--- config.mk ---
export PLATFORM = asap7
export DESIGN_NAME = seg7_scan_driver
export DESIGN_NICKNAME = d
export VERILOG_FILES = /design/src/rtl/seg7_pkg.sv /design/src/rtl/seg7_decode.sv /design/src/rtl/seg7_scan_driver.sv
export SDC_FILE = /design/constraint.sdc
export NUM_CORES = 1
export LEC_CHECK = 0
export ABC_AREA = 0
export BUFFER_PORTS_ARGS = -buffer_cell BUFx2_ASAP7_75t_R
export CAP_MARGIN = 40
export CELL_PAD_IN_SITES_DETAIL_PLACEMENT = 0
export CELL_PAD_IN_SITES_GLOBAL_PLACEMENT = 1
export CORE_ASPECT_RATIO = 0.9
export CORE_UTILIZATION = 35
export CORNER = TC
export CTS_BUF_LIST = BUFx8_ASAP7_75t_R
export DETAILED_ROUTE_END_ITERATION = 10
export HOLD_SLACK_MARGIN = 5.0
export PLACE_DENSITY_LB_ADDON = 0.05
export SETUP_SLACK_MARGIN = 5.0
export SYNTH_ARGS = -nofsm -noshare
export SYNTH_HDL_FRONTEND = slang
export SYNTH_SLANG_ARGS = --single-unit
--- constraint.sdc ---
# times in ps, capacitances in fF
create_clock -name clk -period 470 [get_ports clk]
set_input_delay 70.5 -clock clk [delete_from_list [all_inputs] [get_ports clk]]
set_output_delay 70.5 -clock clk [all_outputs]
set_load 5 [all_outputs]
--- src/rtl/seg7_pkg.sv ---
// rtl/seg7_pkg.sv - shared constants and types for the seven-segment scan driver
//
// Purpose : glyph constants (active-low, bit7 = dp, bits6..0 = g..a), the
//           blank pattern, the scan FSM state type and a dp helper.
// Ports   : none (package).
package seg7_pkg;

  // All segments dark, including the decimal point.
  localparam logic [7:0] SEG_BLANK = 8'hFF;

  // Decimal digits 0-9, dp dark.
  localparam logic [7:0] GLYPH_0 = 8'hC0;
  localparam logic [7:0] GLYPH_1 = 8'hF9;
  localparam logic [7:0] GLYPH_2 = 8'hA4;
  localparam logic [7:0] GLYPH_3 = 8'hB0;
  localparam logic [7:0] GLYPH_4 = 8'h99;
  localparam logic [7:0] GLYPH_5 = 8'h92;
  localparam logic [7:0] GLYPH_6 = 8'h82;
  localparam logic [7:0] GLYPH_7 = 8'hF8;
  localparam logic [7:0] GLYPH_8 = 8'h80;
  localparam logic [7:0] GLYPH_9 = 8'h90;

  // Hex letters A-F, only used when the hex glyph set is built in.
  localparam logic [7:0] GLYPH_A = 8'h88;
  localparam logic [7:0] GLYPH_B = 8'h83;
  localparam logic [7:0] GLYPH_C = 8'hC6;
  localparam logic [7:0] GLYPH_D = 8'hA1;
  localparam logic [7:0] GLYPH_E = 8'h86;
  localparam logic [7:0] GLYPH_F = 8'h8E;

  typedef enum logic {
    ST_OFF  = 1'b0,
    ST_SCAN = 1'b1
  } seg7_state_e;

  // Segments are active-low, so a lit decimal point clears bit7.
  function automatic logic [7:0] seg7_apply_dp(input logic [7:0] glyph, input logic dp);
    return dp ? {1'b0, glyph[6:0]} : glyph;
  endfunction

endpackage

--- src/rtl/seg7_decode.sv ---
// rtl/seg7_decode.sv - combinational nibble to seven-segment glyph decoder
//
// Purpose : maps one 4-bit nibble plus its decimal point to an active-low
//           glyph. Optional macro SEG7_HEX_EN adds letters A-F; without it
//           those nibbles decode to blank (dp still applied).
// Ports   : nibble_i [3:0] - digit value
//           dp_i           - 1 = decimal point lit
//           glyph_o  [7:0] - active-low segments, bit7 = dp, bits6..0 = g..a
module seg7_decode
  import seg7_pkg::*;
(
  input  logic [3:0] nibble_i,
  input  logic       dp_i,
  output logic [7:0] glyph_o
);

  logic [7:0] base_glyph;

  always_comb begin
    base_glyph = SEG_BLANK;
    case (nibble_i)
      4'h0: base_glyph = GLYPH_0;
      4'h1: base_glyph = GLYPH_1;
      4'h2: base_glyph = GLYPH_2;
      4'h3: base_glyph = GLYPH_3;
      4'h4: base_glyph = GLYPH_4;
      4'h5: base_glyph = GLYPH_5;
      4'h6: base_glyph = GLYPH_6;
      4'h7: base_glyph = GLYPH_7;
      4'h8: base_glyph = GLYPH_8;
      4'h9: base_glyph = GLYPH_9;
`ifdef SEG7_HEX_EN
      4'hA: base_glyph = GLYPH_A;
      4'hB: base_glyph = GLYPH_B;
      4'hC: base_glyph = GLYPH_C;
      4'hD: base_glyph = GLYPH_D;
      4'hE: base_glyph = GLYPH_E;
      4'hF: base_glyph = GLYPH_F;
`else
      default: base_glyph = SEG_BLANK;
`endif
    endcase
  end

  assign glyph_o = seg7_apply_dp(base_glyph, dp_i);

endmodule

--- src/rtl/seg7_scan_driver.sv ---
// rtl/seg7_scan_driver.sv - multiplexed seven-segment display scan driver
//
// Purpose : time-multiplexes N_DIGITS digits onto one shared segment bus.
//           A prescaler produces a tick every REFRESH_DIV clocks; each tick
//           steps to the next digit. New contents are taken through a
//           load/ready handshake and applied only on frame boundaries so a
//           frame never shows a mix of old and new digits.
//           Optional macro SEG7_HEX_EN (in seg7_decode) enables A-F glyphs.
// Ports   : clk              - clock, rising edge
//           rst_n            - asynchronous active-low reset
//           enable           - 1 = scan, 0 = all digits dark
//           load / ready     - content update handshake
//           value [4N-1:0]   - nibbles, nibble 0 is the rightmost digit
//           dp_in [N-1:0]    - decimal point per digit, 1 = lit
//           blank_lz         - 1 = suppress leading zeros (taken live)
//           catodo [7:0]     - active-low segments, bit7 = dp
//           anodo [N-1:0]    - active-low digit select
module seg7_scan_driver
  import seg7_pkg::*;
#(
  parameter int N_DIGITS    = 8,
  parameter int REFRESH_DIV = 100000
) (
  input  logic                  clk,
  input  logic                  rst_n,
  input  logic                  enable,
  input  logic                  load,
  output logic                  ready,
  input  logic [4*N_DIGITS-1:0] value,
  input  logic [N_DIGITS-1:0]   dp_in,
  input  logic                  blank_lz,
  output logic [7:0]            catodo,
  output logic [N_DIGITS-1:0]   anodo
);

  localparam int IDX_W = $clog2(N_DIGITS);
  localparam int PRE_W = $clog2(REFRESH_DIV);
  localparam logic [IDX_W-1:0] IDX_LAST = IDX_W'(N_DIGITS - 1);
  localparam logic [PRE_W-1:0] PRE_LAST = PRE_W'(REFRESH_DIV - 1);

  seg7_state_e state_q, state_d;
  logic [PRE_W-1:0]      presc_q, presc_d;
  logic [IDX_W-1:0]      idx_q, idx_d;
  logic [4*N_DIGITS-1:0] pend_val_q, pend_val_d;
  logic [N_DIGITS-1:0]   pend_dp_q, pend_dp_d;
  logic [4*N_DIGITS-1:0] disp_val_q, disp_val_d;
  logic [N_DIGITS-1:0]   disp_dp_q, disp_dp_d;
  logic                  ready_q, ready_d;
  logic [7:0]            catodo_q, catodo_d;
  logic [N_DIGITS-1:0]   anodo_q, anodo_d;

  logic tick;
  logic frame_bd;
  logic accept;
  logic apply;

  // ---------------------------------------------------------------------------
  // Scan timing
  // ---------------------------------------------------------------------------
  assign tick     = (state_q == ST_SCAN) && (presc_q == PRE_LAST);
  assign frame_bd = tick && (idx_q == IDX_LAST);

  always_comb begin
    state_d = state_q;
    presc_d = presc_q;
    idx_d   = idx_q;
    case (state_q)
      ST_OFF: begin
        if (enable) begin
          // Every scan session starts with a full slot on digit 0.
          state_d = ST_SCAN;
          presc_d = '0;
          idx_d   = '0;
        end
      end
      ST_SCAN: begin
        if (!enable) begin
          state_d = ST_OFF;
        end else if (tick) begin
          presc_d = '0;
          idx_d   = (idx_q == IDX_LAST) ? '0 : idx_q + 1'b1;
        end else begin
          presc_d = presc_q + 1'b1;
        end
      end
      default: state_d = ST_OFF;
    endcase
  end

  // ---------------------------------------------------------------------------
  // Load handshake. ready low doubles as "pending holds unapplied data", so a
  // load accepted on a boundary edge is only applied at the following one.
  // ---------------------------------------------------------------------------
  assign accept = load && ready_q;
  assign apply  = !ready_q && ((state_q == ST_OFF) || frame_bd);

  always_comb begin
    pend_val_d = pend_val_q;
    pend_dp_d  = pend_dp_q;
    disp_val_d = disp_val_q;
    disp_dp_d  = disp_dp_q;
    ready_d    = ready_q;
    if (accept) begin
      pend_val_d = value;
      pend_dp_d  = dp_in;
      ready_d    = 1'b0;
    end else if (apply) begin
      disp_val_d = pend_val_q;
      disp_dp_d  = pend_dp_q;
      ready_d    = 1'b1;
    end
  end

  // ---------------------------------------------------------------------------
  // Glyph selection for the current digit
  // ---------------------------------------------------------------------------
  // zero_above[i] = nibble i and every nibble to its left are zero.
  logic [N_DIGITS-1:0] zero_above;

  always_comb begin
    zero_above = '0;
    zero_above[N_DIGITS-1] = (disp_val_q[4*(N_DIGITS-1) +: 4] == 4'h0);
    for (int i = N_DIGITS - 2; i >= 0; i--) begin
      zero_above[i] = zero_above[i+1] && (disp_val_q[4*i +: 4] == 4'h0);
    end
  end

  logic [3:0] sel_nib;
  logic       sel_dp;
  logic       sel_blank;
  logic [7:0] dec_glyph;
  logic [7:0] sel_glyph;

  assign sel_nib   = disp_val_q[4*int'(idx_q) +: 4];
  assign sel_dp    = disp_dp_q[idx_q];
  // Digit 0 always shows, so an all-zero value still reads "0".
  assign sel_blank = blank_lz && (idx_q != '0) && zero_above[idx_q];

  seg7_decode u_decode (
    .nibble_i (sel_nib),
    .dp_i     (sel_dp),
    .glyph_o  (dec_glyph)
  );

  assign sel_glyph = sel_blank ? seg7_apply_dp(SEG_BLANK, sel_dp) : dec_glyph;

  // Outputs are registered from the current index, so the display trails the
  // index by one cycle; enable gates them so dropping it darkens at once.
  always_comb begin
    anodo_d  = '1;
    catodo_d = SEG_BLANK;
    if ((state_q == ST_SCAN) && enable) begin
      anodo_d  = ~({{(N_DIGITS-1){1'b0}}, 1'b1} << idx_q);
      catodo_d = sel_glyph;
    end
  end

  // ---------------------------------------------------------------------------
  // State
  // ---------------------------------------------------------------------------
  always_ff @(posedge clk or negedge rst_n) begin
    if (!rst_n) begin
      state_q    <= ST_OFF;
      presc_q    <= '0;
      idx_q      <= '0;
      pend_val_q <= '0;
      pend_dp_q  <= '0;
      disp_val_q <= '0;
      disp_dp_q  <= '0;
      ready_q    <= 1'b1;
      catodo_q   <= SEG_BLANK;
      anodo_q    <= '1;
    end else begin
      state_q    <= state_d;
      presc_q    <= presc_d;
      idx_q      <= idx_d;
      pend_val_q <= pend_val_d;
      pend_dp_q  <= pend_dp_d;
      disp_val_q <= disp_val_d;
      disp_dp_q  <= disp_dp_d;
      ready_q    <= ready_d;
      catodo_q   <= catodo_d;
      anodo_q    <= anodo_d;
    end
  end

  assign ready  = ready_q;
  assign catodo = catodo_q;
  assign anodo  = anodo_q;

endmodule

==> results.md, run 1 <==
- First-pass GRT wire length: ~2700 um
- Avg WL per Cell: around 1.9 um
- Initial Utilization: 35.98%
- Crit path DAT: between 400 and 500 ps
- Critical path's most frequent cell: OR4x1
- Layout cell share with drive strength beyond 1: 26.13%
- Hold_buf cts: 0
- Final nets: around 760
- Sw Share: 33.44%
- Netlist cell types: 32
- Final setup violating endpoints: 0
- Fillers: roughly 1.2k
- H-tree Lvls: 4
- M3 WL: between 700 and 800 um
- P_sw: 294.1 uW
- Post-Synthesis Cells: roughly 540
- Residual DRC: 0
- Ys flop type: DFFASRHQNx1
- Later-pin clock latency in the skew report: around 64 ps
- Highest metal used: M5
- Synthesized area per cell: around 0.15 um2
- Int Pwr: 585.3 uW
- Slew Limit Fails: 0
- Total die area: roughly 300 um2
- Reg2Reg Depth: 7
- Hold Path Depth: 2
- Max FO, Critical Path: 8
- Max IR drop VDD: 0.003752 V
- Min-Delay Path Class: in2reg
- CTS Buf Count: 17
- Largest net degree at the start of global routing: 76
- Post_cts resized: 0
- Vias in the first global route: between 5k and 6k
- DR vias/cell: ~6.5
- WL M2: 746 um
- Synth async-reset ratio: 100.0%
- Fin. Hold Viols: 0
- Core Area: between 200 and 250 um2
- Max Clock Skew: a little under 5 ps
- Slew headroom: a little over two fifths
- Gr ovfl total: 0
- Worst slew pin tran: between 150 and 200 ps
- Final HPWL DP: 1140 um
- Seq pwr share: a little under half
- Area grow syn2layout: 19.14%
- Clock-pin slew of the registers on the worst-case setup and hold paths: approximately 17 ps
- Worst EP required: around 510 ps
- DRT Pass-1 Iters: 4
- Io pins: 62
- Tmin final: 380.6 ps
- Gr usage total: 6.694%
- Diode count: 0
- Yosys top cell area share: between 50 and 60%
- Critical path depth: 7
- Commonest cells post-synth: DFFASRHQNx1 (118), AO21x1 (77), AND2x2 (57), NOR2x1 (50), INVx1 (42)
- Final GP Congestion: approximately 0.53
- Clock network power share: 30.8%
- Post-route setup TNS: 0 ps
- Critical Path Sink Type: flip-flop
- Combinational power share: between 20% and 30%
- Slowest stage cell, crit path: DFFASRHQNx1
- Unrepaired setup endpoints after global routing: false
- Synthesis Warnings: 1
- Crit Path Class: reg2reg
- Multi-input logic area: about 34 um2
- Placed Area: 94.90 um2
- M4 wire length: ~90 um
- Reg area: between 40 and 50 um2
- Critical path's largest stage delay: 86 ps
- Initial DRC count: slightly below 100
- Crit-path cells: OR5x1 -> OR4x1 -> OR3x1 -> OR2x2 -> OR4x1 -> XNOR2x1 -> AND2x4
- Port bufs: 61
- Drt total wl: roughly 1600 um
- Design Area, Final: 99.38 um2
- Fmax: about 2600 MHz
- Tcrit/Tclk final: between 80% and 90%
- Via count: 5,445
- Post-synthesis sequential area ratio: a little over half
- Pwr Density: a little under 9000 nW/um2
- Die Ht: 16.65 um
- End-of-flow core utilization: roughly 43%
- Top cells by area, synth: DFFASRHQNx1 (54%), AO21x1 (8.1%), AND2x2 (6.0%)
- Routed Antenna Nets: 0
- Clock root buffer: BUFx8
- Buffer and inverter count on the worst path: 0
- Synth Cell Area: between 80 and 90 um2
- Sink Count: approximately 120
- Largest area contributor in the netlist: DFFASRHQNx1
- Outcome: completed
- Startpoint types: flip-flop
- Max cap viols: 0
- Flops & latches, synth: approximately 120
- Clock Tree Buf Depth: 2
- Delay-heaviest family, CP: simple AND/OR/NAND/NOR gates
- Die X: 18.27 um
- Post-CTS Setup Inserts: 0
- # rows: 53
- Count leader, synth: DFFASRHQNx1
- TritonCTS clock tree: built
- Pleak: ~64 nW
registers in the layout (all words and copies together) (netlist names):
register / cells
disp_val_q: 32
pend_val_q: 32
presc_q: 17
anodo: 8
catodo: 8
disp_dp_q: 8
pend_dp_q: 8
idx_q: 3
ready: 1
state_q: 1
cell families (layout without fill, tap and decap cells):
logic type      count (synthesis)  after routing  share of synthesized area (%)
xor+xnor                        4              4                         0.7866
simple gates                  182            182                          19.75
buf+inv                        74            146                          5.052
other cells                     1            118                        0.05244
fa+ha+maj                       1              1                         0.1573
compound gates                162            162                          20.57
flops                         118            118                          53.63
power groups by stage:
stage | Combinational (mW) | Clock [mW] | Sequential (mW)
after floorplan | 0.180 | 0 | 0.394
after global placement | 0.208 | 0 | 0.407
after detailed placement | 0.209 | 0 | 0.407
after CTS | 0.210 | 0.275 | 0.402
after global routing | 0.222 | 0.286 | 0.407
final | 0.208 | 0.270 | 0.401
final cells by class:
| type | instances | share of cell area [%] |
|---|---|---|
| Clock buffer | 17 | 2.993 |
| Clock inverter | 15 | 1.511 |
| Inverter | 42 | 1.849 |
| Multi-Input combinational cell | 349 | 34.64 |
| Sequential cell | 118 | 45.01 |
| Tap cell | 106 | 3.110 |
| Tie cell | 118 | 5.194 |
| Timing Repair Buffer | 72 | 5.692 |
through the flow:
stage               setup slack [ps]  hold WS, ps  cells  total power [mW]
CTS                            92.35        15.35    837            0.8869
global placement               100.3        58.32    805            0.6153
global route                   73.64        14.75    837            0.9143
finish                         89.35        17.51    837            0.8794
floorplan                      116.0        43.83    659            0.5739
detailed placement             96.05        58.42    805            0.6166
cells in the final DEF, fill, tap and decap left out, types with 12 or more instances in the layout:
master / instances
AND4x1: 14
DFFASRHQNx1: 118
NOR2x1: 50
OR3x1: 14
NAND2x1: 15
AND2x2: 57
AOI21x1: 40
INVx1: 43
BUFx8: 17
TIEHIx1: 118
AO21x1: 77
BUFx2: 60
AND3x1: 12
worst register-to-register path, stage by stage, from the launching register on:
cell and delay (ps):
DFFASRHQNx1 86, OR5x1 65, OR4x1 56, OR3x1 39, OR2x2 34, OR4x1 46, XNOR2x1 16, AND2x4 20
per-layer routing:
layer	global-route usage, %	vias up
M1	-	2073
M2	17.40	3113
M3	11.53	214
M4	2.123	45
M5	2.186	0
M6	0	0
M7	0	-
path summary, 6_finish.rpt:
check | startpoint | end | slack (ps)
min | load | ready | 18
min reg2reg | disp_dp_q[3] | disp_dp_q[3] | 58
max | presc_q[0] | presc_q[16] | 89
min in group asynchronous | rst_n | pend_dp_q[4] | 22
max in group asynchronous | rst_n | disp_val_q[19] | 316
max reg2reg | presc_q[0] | presc_q[16] | 89
Note: power is estimated with default switching activity, not from simulation.
==> inputs of run 2 (changes only) <==
Settings changed: ABC_AREA 0 to 1.
Clock period 470 ps to 370 ps, I/O delays scaled along.
==> run 2 against run 1 <==
Effect of this change:
- via count increased by 3.1%
- sequential power increased by 23%
- area after synthesis increased by 4.6%
- critical path type unchanged
- largest cell class unchanged
- largest power group unchanged
- highest routed layer unchanged
==> results.md, run 2 <==
- Outcome: completed (unchanged)
- Design Area, Final: 104.4 um2 (was 99.38 um2)
- Fillers: 1,256 (was 1,225)
- Max Clock Skew: 7.284 ps (was 4.899 ps)
- Netlist cell types: 33 (was 32)
- Startpoint types: flip-flop (unchanged)
- Pwr Density: 10,910 nW/um2 (was 8849 nW/um2)
- Reg2reg end: disp_val_q[15] (was presc_q[16])
- Drt total wl: 1691 um (was 1600 um)
- Reg2Reg Depth: 7 (unchanged)
- Ys flop type: DFFASRHQNx1 (unchanged)
- Diode count: 0 (unchanged)
- Combinational power share: 24.8% (was 23.7%)
- Multi-input logic area: 35.97 um2 (was 34.42 um2)
- Initial Utilization: 35.43% (was 35.98%)
- Commonest cells post-synth: DFFASRHQNx1 (118), NAND2x1 (82), INVx1 (67), NOR2x1 (52), OA21x2 (47) (was DFFASRHQNx1 (118), AO21x1 (77), AND2x2 (57), NOR2x1 (50), INVx1 (42))
- Final setup violating endpoints: 0 (unchanged)
- Int Pwr: 736.5 uW (was 585.3 uW)
- Final nets: 811 (was 763)
- Die X: 18.64 um (was 18.27 um)
- Core Area: 246.2 um2 (was 231.8 um2)
- Top cells by area, synth: DFFASRHQNx1 (51%), NAND2x1 (8.2%), OA21x2 (5.5%) (was DFFASRHQNx1 (54%), AO21x1 (8.1%), AND2x2 (6.0%))
- Sw Share: 35.36% (was 33.44%)
- DR vias/cell: 6.313 (was 6.505)
- Final HPWL DP: 1240 um (was 1140 um)
- Synthesized area per cell: 0.1533 um2 (was 0.1539 um2)
- Synth async-reset ratio: 100.0% (unchanged)
- Post-Synthesis Cells: 569 (was 542)
- Io pins: 62 (unchanged)
- Setup crit start: idx_q[0] (was presc_q[0])
- Routed Antenna Nets: 0 (unchanged)
- Max FO, Critical Path: 66 (was 8)
- Tcrit/Tclk final: 95.40% (was 80.99%)
- Count leader, synth: DFFASRHQNx1 (unchanged)
- Worst EP required: 426 ps (was 514 ps)
- CTS Buf Count: 17 (unchanged)
- Fmax: 2833 MHz (was 2627 MHz)
- Largest net degree at the start of global routing: 67 (was 76)
- Slew Limit Fails: 0 (unchanged)
- Via count: 5,612 (was 5,445)
- Top Registers: disp_val_q x32, pend_val_q x32, presc_q x17 (unchanged)
- Avg WL per Cell: 1.902 um (was 1.912 um)
- Sink Count: 118 (unchanged)
- Critical Path Sink Type: flip-flop (unchanged)
- Layout cell share with drive strength beyond 1: 28.11% (was 26.13%)
- Max cap viols: 0 (unchanged)
- Pleak: 67.90 nW (was 64.47 nW)
- Post-route setup TNS: 0 ps (unchanged)
- Final GP Congestion: 0.5339 (was 0.5295)
- Crit path DAT: 409 ps (was 425 ps)
- Worst slew pin tran: 153.6 ps (was 185.9 ps)
- TritonCTS clock tree: built (unchanged)
- Area grow syn2layout: 19.69% (was 19.14%)
- Total die area: 316.5 um2 (was 304.1 um2)
- R2R Setup Slk: 17 ps (was 89 ps)
- Gr usage total: 6.871% (was 6.694%)
- Clock-pin slew of the registers on the worst-case setup and hold paths: 18 ps (was 17 ps)
- Synthesis Warnings: 1 (unchanged)
- Post-synthesis sequential area ratio: 51.28% (was 53.63%)
- Tmin final: 353.0 ps (was 380.6 ps)
- First-pass GRT wire length: 2725 um (was 2664 um)
- Die Ht: 16.98 um (was 16.65 um)
- Yosys top cell area share: 51.28% (was 53.63%)
- Post_cts resized: 0 (unchanged)
- Placed Area: 98.58 um2 (was 94.90 um2)
- Crit Path Class: reg2reg (unchanged)
- # rows: 55 (was 53)
- Unrepaired setup endpoints after global routing: false (unchanged)
- Clock root buffer: BUFx8 (unchanged)
- Min-Delay Path Class: in2reg (unchanged)
- Fin. Hold Viols: 0 (unchanged)
- Seq pwr share: 43.3% (was 45.6%)
- Residual DRC: 0 (unchanged)
- Commonest cells after routing, fill and taps aside: DFFASRHQNx1 (118), TIEHIx1 (118), NAND2x1 (82), BUFx2 (70), INVx1 (68) (was DFFASRHQNx1 (118), TIEHIx1 (118), AO21x1 (77), BUFx2 (60), AND2x2 (57))
- Initial DRC count: 88 (was 97)
- CP Capture Point: disp_val_q[15] (was presc_q[16])
- Clock network power share: 32.0% (was 30.8%)
- Gr ovfl total: 0 (unchanged)
- Total power: 1.139 mW (was 879.4 uW)
- Reg area: 44.73 um2 (unchanged)
- DRT Pass-1 Iters: 2 (was 4)
- Port bufs: 61 (unchanged)
- Synth Cell Area: 87.23 um2 (was 83.41 um2)
- H-tree Lvls: 4 (unchanged)
- P_sw: 402.9 uW (was 294.1 uW)
- Worst reg2reg path startpoint: idx_q[0] (was presc_q[0])
- Largest area contributor in the netlist: DFFASRHQNx1 (unchanged)
- Vias in the first global route: 5,250 (was 5,113)
- Max IR drop VDD: 0.004920 V (was 0.003752 V)
- Flops & latches, synth: 118 (unchanged)
- Clock Tree Buf Depth: 2 (unchanged)
- Later-pin clock latency in the skew report: 67 ps (was 64 ps)
- Slew headroom: 52.01% (was 41.91%)
==> run 2: power by group through the flow <==
stage	registers, mW	clock network, mW	logic, mW
after global routing	0.499	0.385	0.299
final	0.493	0.364	0.282
after CTS	0.495	0.372	0.283
after detailed placement	0.502	0	0.281
after global placement	0.503	0	0.280
after floorplan	0.490	0	0.241
==> run 2: routing by layer <==
layer  track usage [%]  part of all wire [%]  wire length, um
M7                   0                     0                0
M6                   0                     0                0
M5               1.852                   2.7               45
M4               2.127                   6.2              104
M3               12.93                    47              789
M2               16.94                    44              751
==> run 2: area by class of cell <==
class	instances	share of cell area (%)
Sequential cell	118	42.84
Multi-Input combinational cell	349	34.45
Timing Repair Buffer	87	6.535
Tie cell	118	4.943
Inverter	75	3.268
Tap cell	110	3.072
Clock buffer	17	2.849
Clock inverter	15	2.039
==> run 2: kinds of logic after synthesis <==
group / share of synthesized area [%]
AND/OR/NAND/NOR: 19.39
buffers and inverters: 7.438
XOR/XNOR: 0.3677
flip-flops: 51.28
AO/OA/AOI/OAI: 21.48
other: 0.05014
==> run 2: what timing repair did <==
| action | CTS | global route |
|---|---|---|
| hold buffers | 2 | 8 |
| setup buffers | 0 | 0 |
| endpoints found under the setup margin | 0 | 0 |
| hold endpoints to repair | 3 | 8 |
==> run 2: critical path, stage by stage, from the launching register on <==
cell and delay, ps:
DFFASRHQNx1 72, NOR2x1 41, AO21x1 33, AND2x2 39, NAND2x2 23, BUFx10 35
NOR2x1 29, AO21x2 30
==> run 2: per-stage QoR <==
step | utilization, % | setup WS (ps) | hold WS, ps | instances
2_1_floorplan | - | 70.41 | 28.83 | 686
3_3_place_gp | 40.04 | 46.14 | 58.43 | 847
3_5_place_dp | 40.04 | 41.59 | 59.08 | 847
4_1_cts | 42.17 | 43.66 | 7.118 | 881
5_1_grt | 42.41 | 15.03 | 5.519 | 889
6_report | 42.41 | 17.03 | 10.71 | 889
==> run 2: worst min path at each step <==
stage	to	cells after the start	slack (ps)	startpoint
2_1_floorplan	anodo[0]	0	29	rst_n
3_3_place_gp	disp_val_q[9]	1	58	pend_val_q[9]
3_5_place_dp	disp_val_q[9]	1	59	pend_val_q[9]
4_1_cts	pend_val_q[29]	2	7	value[29]
5_1_grt	pend_dp_q[3]	2	6	dp_in[3]
6_report	pend_dp_q[3]	2	11	dp_in[3]
==> inputs of run 3 (changes only) <==
Settings changed: MAX_ROUTING_LAYER from default to M5, RECOVER_POWER from default to 50.
==> run 3 against run 2 <==
Effect of this change:
- first-iteration DRC count up 81%
- setup slack better by 1.7 ps
- design area down 1.3%
- flip-flop and latch count unchanged
- worst hold slack better by 3.0 ps
- critical path depth unchanged
- global-route usage up 2.1 points
- clock power down 4%
- non-clock buffer count down 8
- utilization down 0.57 points
- die area unchanged
- highest routed layer unchanged
==> results.md, run 3 (synthesis gave the netlist of run 2 again) <==
- Outcome: completed (unchanged)
- Worst slew pin tran: 197.6 ps (was 153.6 ps)
- Crit Path Class: reg2reg (unchanged)
- Reg2reg end: disp_val_q[15] (unchanged)
- Avg WL per Cell: 1.906 um (was 1.902 um)
- Pleak: 66.67 nW (was 67.90 nW)
- Initial Utilization: 35.43% (unchanged)
- CP Capture Point: disp_val_q[15] (unchanged)
- Post-route setup TNS: 0 ps (unchanged)
- Largest net degree at the start of global routing: 67 (unchanged)
- Final GP Congestion: 0.5901 (was 0.5339)
- Vias in the first global route: 5,266 (was 5,250)
- Gr usage total: 8.997% (was 6.871%)
- M4 wire length: 82 um (was 104 um)
- Tmin final: 351.2 ps (was 353.0 ps)
- Pwr Density: 10,890 nW/um2 (was 10,910 nW/um2)
- Layout cell share with drive strength beyond 1: 27.14% (was 28.11%)
- Sink Count: 118 (unchanged)
- Startpoint types: flip-flop (unchanged)
- DRT Pass-1 Iters: 4 (was 2)
- Setup crit start: idx_q[0] (unchanged)
- Final nets: 803 (was 811)
- Worst reg2reg path startpoint: idx_q[0] (unchanged)
- Clock root buffer: BUFx8 (unchanged)
- Top Registers: disp_val_q x32, pend_val_q x32, presc_q x17 (unchanged)
- Clock Tree Buf Depth: 2 (unchanged)
- Clock network power share: 31.1% (was 32.0%)
- DR vias/cell: 6.216 (was 6.313)
- CTS Buf Count: 17 (unchanged)
- Int Pwr: 730.9 uW (was 736.5 uW)
- # rows: 55 (unchanged)
- Slew headroom: 38.26% (was 52.01%)
- Area grow syn2layout: 18.09% (was 19.69%)
- Max Clock Skew: 4.524 ps (was 7.284 ps)
- GRT busiest layer: M2 (unchanged)
- Die Ht: 16.98 um (unchanged)
- Drt total wl: 1677 um (was 1691 um)
- Seq pwr share: 44.0% (was 43.3%)
- Critical Path Sink Type: flip-flop (unchanged)
- Gr ovfl total: 0 (unchanged)
- P_sw: 390.5 uW (was 402.9 uW)
- Combinational power share: 24.9% (was 24.8%)
- WL M2: 763 um (was 751 um)
- Clock-pin slew of the registers on the worst-case setup and hold paths: 17 ps (was 18 ps)
- Post_cts resized: 0 (unchanged)
- M3 WL: 788 um (was 789 um)
- Commonest cells after routing, fill and taps aside: DFFASRHQNx1 (118), TIEHIx1 (118), NAND2x1 (82), INVx1 (69), BUFx2 (69) (was DFFASRHQNx1 (118), TIEHIx1 (118), NAND2x1 (82), BUFx2 (70), INVx1 (68))
- Worst EP required: 426 ps (about the same)
- Die X: 18.64 um (unchanged)
- Residual DRC: 0 (unchanged)
- M3 Usage GRT: 12.85% (was 12.93%)
- First-pass GRT wire length: 2722 um (was 2725 um)
- Reg2Reg Depth: 7 (unchanged)
- Fin. Hold Viols: 0 (unchanged)
- Max IR drop VDD: 0.004046 V (was 0.004920 V)
- Crit path DAT: 407 ps (was 409 ps)
- Total die area: 316.5 um2 (unchanged)
- Min-Delay Path Class: in2reg (unchanged)
- Port bufs: 61 (unchanged)
- End-of-flow core utilization: 41.84% (was 42.41%)
- Routed Antenna Nets: 0 (unchanged)
- M4 track demand over resource: 2.190% (was 2.127%)
- M2 Track Usage GR: 17.05% (was 16.94%)
- Initial DRC count: 159 (was 88)
- TritonCTS clock tree: built (unchanged)
- Io pins: 62 (unchanged)
- Fmax: 2847 MHz (was 2833 MHz)
- Slew Limit Fails: 0 (unchanged)
- Max FO, Critical Path: 66 (unchanged)
- Core Area: 246.2 um2 (unchanged)
- Final setup violating endpoints: 0 (unchanged)
- Sw Share: 34.82% (was 35.36%)
- H-tree Lvls: 4 (unchanged)
- R2R Setup Slk: 19 ps (was 17 ps)
- Diode count: 0 (unchanged)
- Unrepaired setup endpoints after global routing: false (unchanged)
- Via count: 5,470 (was 5,612)
- Fillers: 1,336 (was 1,256)
- Final HPWL DP: 1224 um (was 1240 um)
- Later-pin clock latency in the skew report: 64 ps (was 67 ps)
- Max cap viols: 0 (unchanged)
- Tcrit/Tclk final: 94.93% (was 95.40%)
==> run 3: critical path, stage by stage (launching register included) <==
cell and delay, ps:
DFFASRHQNx1 72, NOR2x1 41, AO21x1 33, AND2x2 40
NAND2x2 23, BUFx10 33, NOR2x1 28, AO21x2 30
==> run 3: what timing repair did <==
| item | CTS | global route |
|---|---|---|
| hold buffers | 1 | 1 |
| hold endpoints to repair | 1 | 1 |
| setup buffers | 0 | 0 |
==> run 3: metrics by stage <==
stage | setup WS [ps] | instances | hold WS (ps) | power, mW | cell area, um2
5_1_grt | 23.04 | 880 | 8.203 | 1.164 | 103.0
3_3_place_gp | 46.16 | 847 | 58.39 | 0.7824 | 98.58
2_1_floorplan | 70.41 | 686 | 28.83 | 0.7318 | 92.35
4_1_cts | 41.79 | 879 | 5.617 | 1.133 | 103.1
3_5_place_dp | 41.96 | 847 | 58.04 | 0.7832 | 98.58
6_report | 18.76 | 880 | 13.66 | 1.121 | 103.0
==> run 3: how the worst min path moves through the flow <==
| stage | start | endpoint | slack, ps | cells past startpoint |
|---|---|---|---|---|
| floorplan | rst_n | anodo[0] | 29 | 0 |
| global placement | pend_val_q[9] | disp_val_q[9] | 58 | 1 |
| detailed placement | pend_val_q[9] | disp_val_q[9] | 58 | 1 |
| CTS | rst_n | disp_val_q[29] | 6 | 1 |
| global route | value[24] | pend_val_q[24] | 8 | 2 |
| finish | dp_in[4] | pend_dp_q[4] | 14 | 2 |
==> run 3: power by group through the flow <==
stage,sequential (mW),combinational [mW],clock (mW)
detailed placement,0.502,0.281,0
CTS,0.495,0.282,0.356
global placement,0.503,0.279,0
global route,0.499,0.297,0.368
finish,0.493,0.279,0.349
floorplan,0.490,0.241,0
==> run 3: cell type report <==
cell class                 count  area, um2  area share [%]
timing repair buffer          79      6.080           5.902
sequential                   118      44.73           43.43
inverter                      75      3.397           3.298
clock inverter                14      1.487           1.444
tap                          110      3.208           3.114
multi-input combinational    349      35.97           34.92
tie                          118      5.161           5.011
clock buffer                  17      2.974           2.887
==> run 3: per-layer routing <==
layer  vias up  share of wire, %
M1        2109                 -
M2        3107                45
M3         204                47
M4          50               4.9
M5           0               2.6
M6           0                 0
M7           -                 0
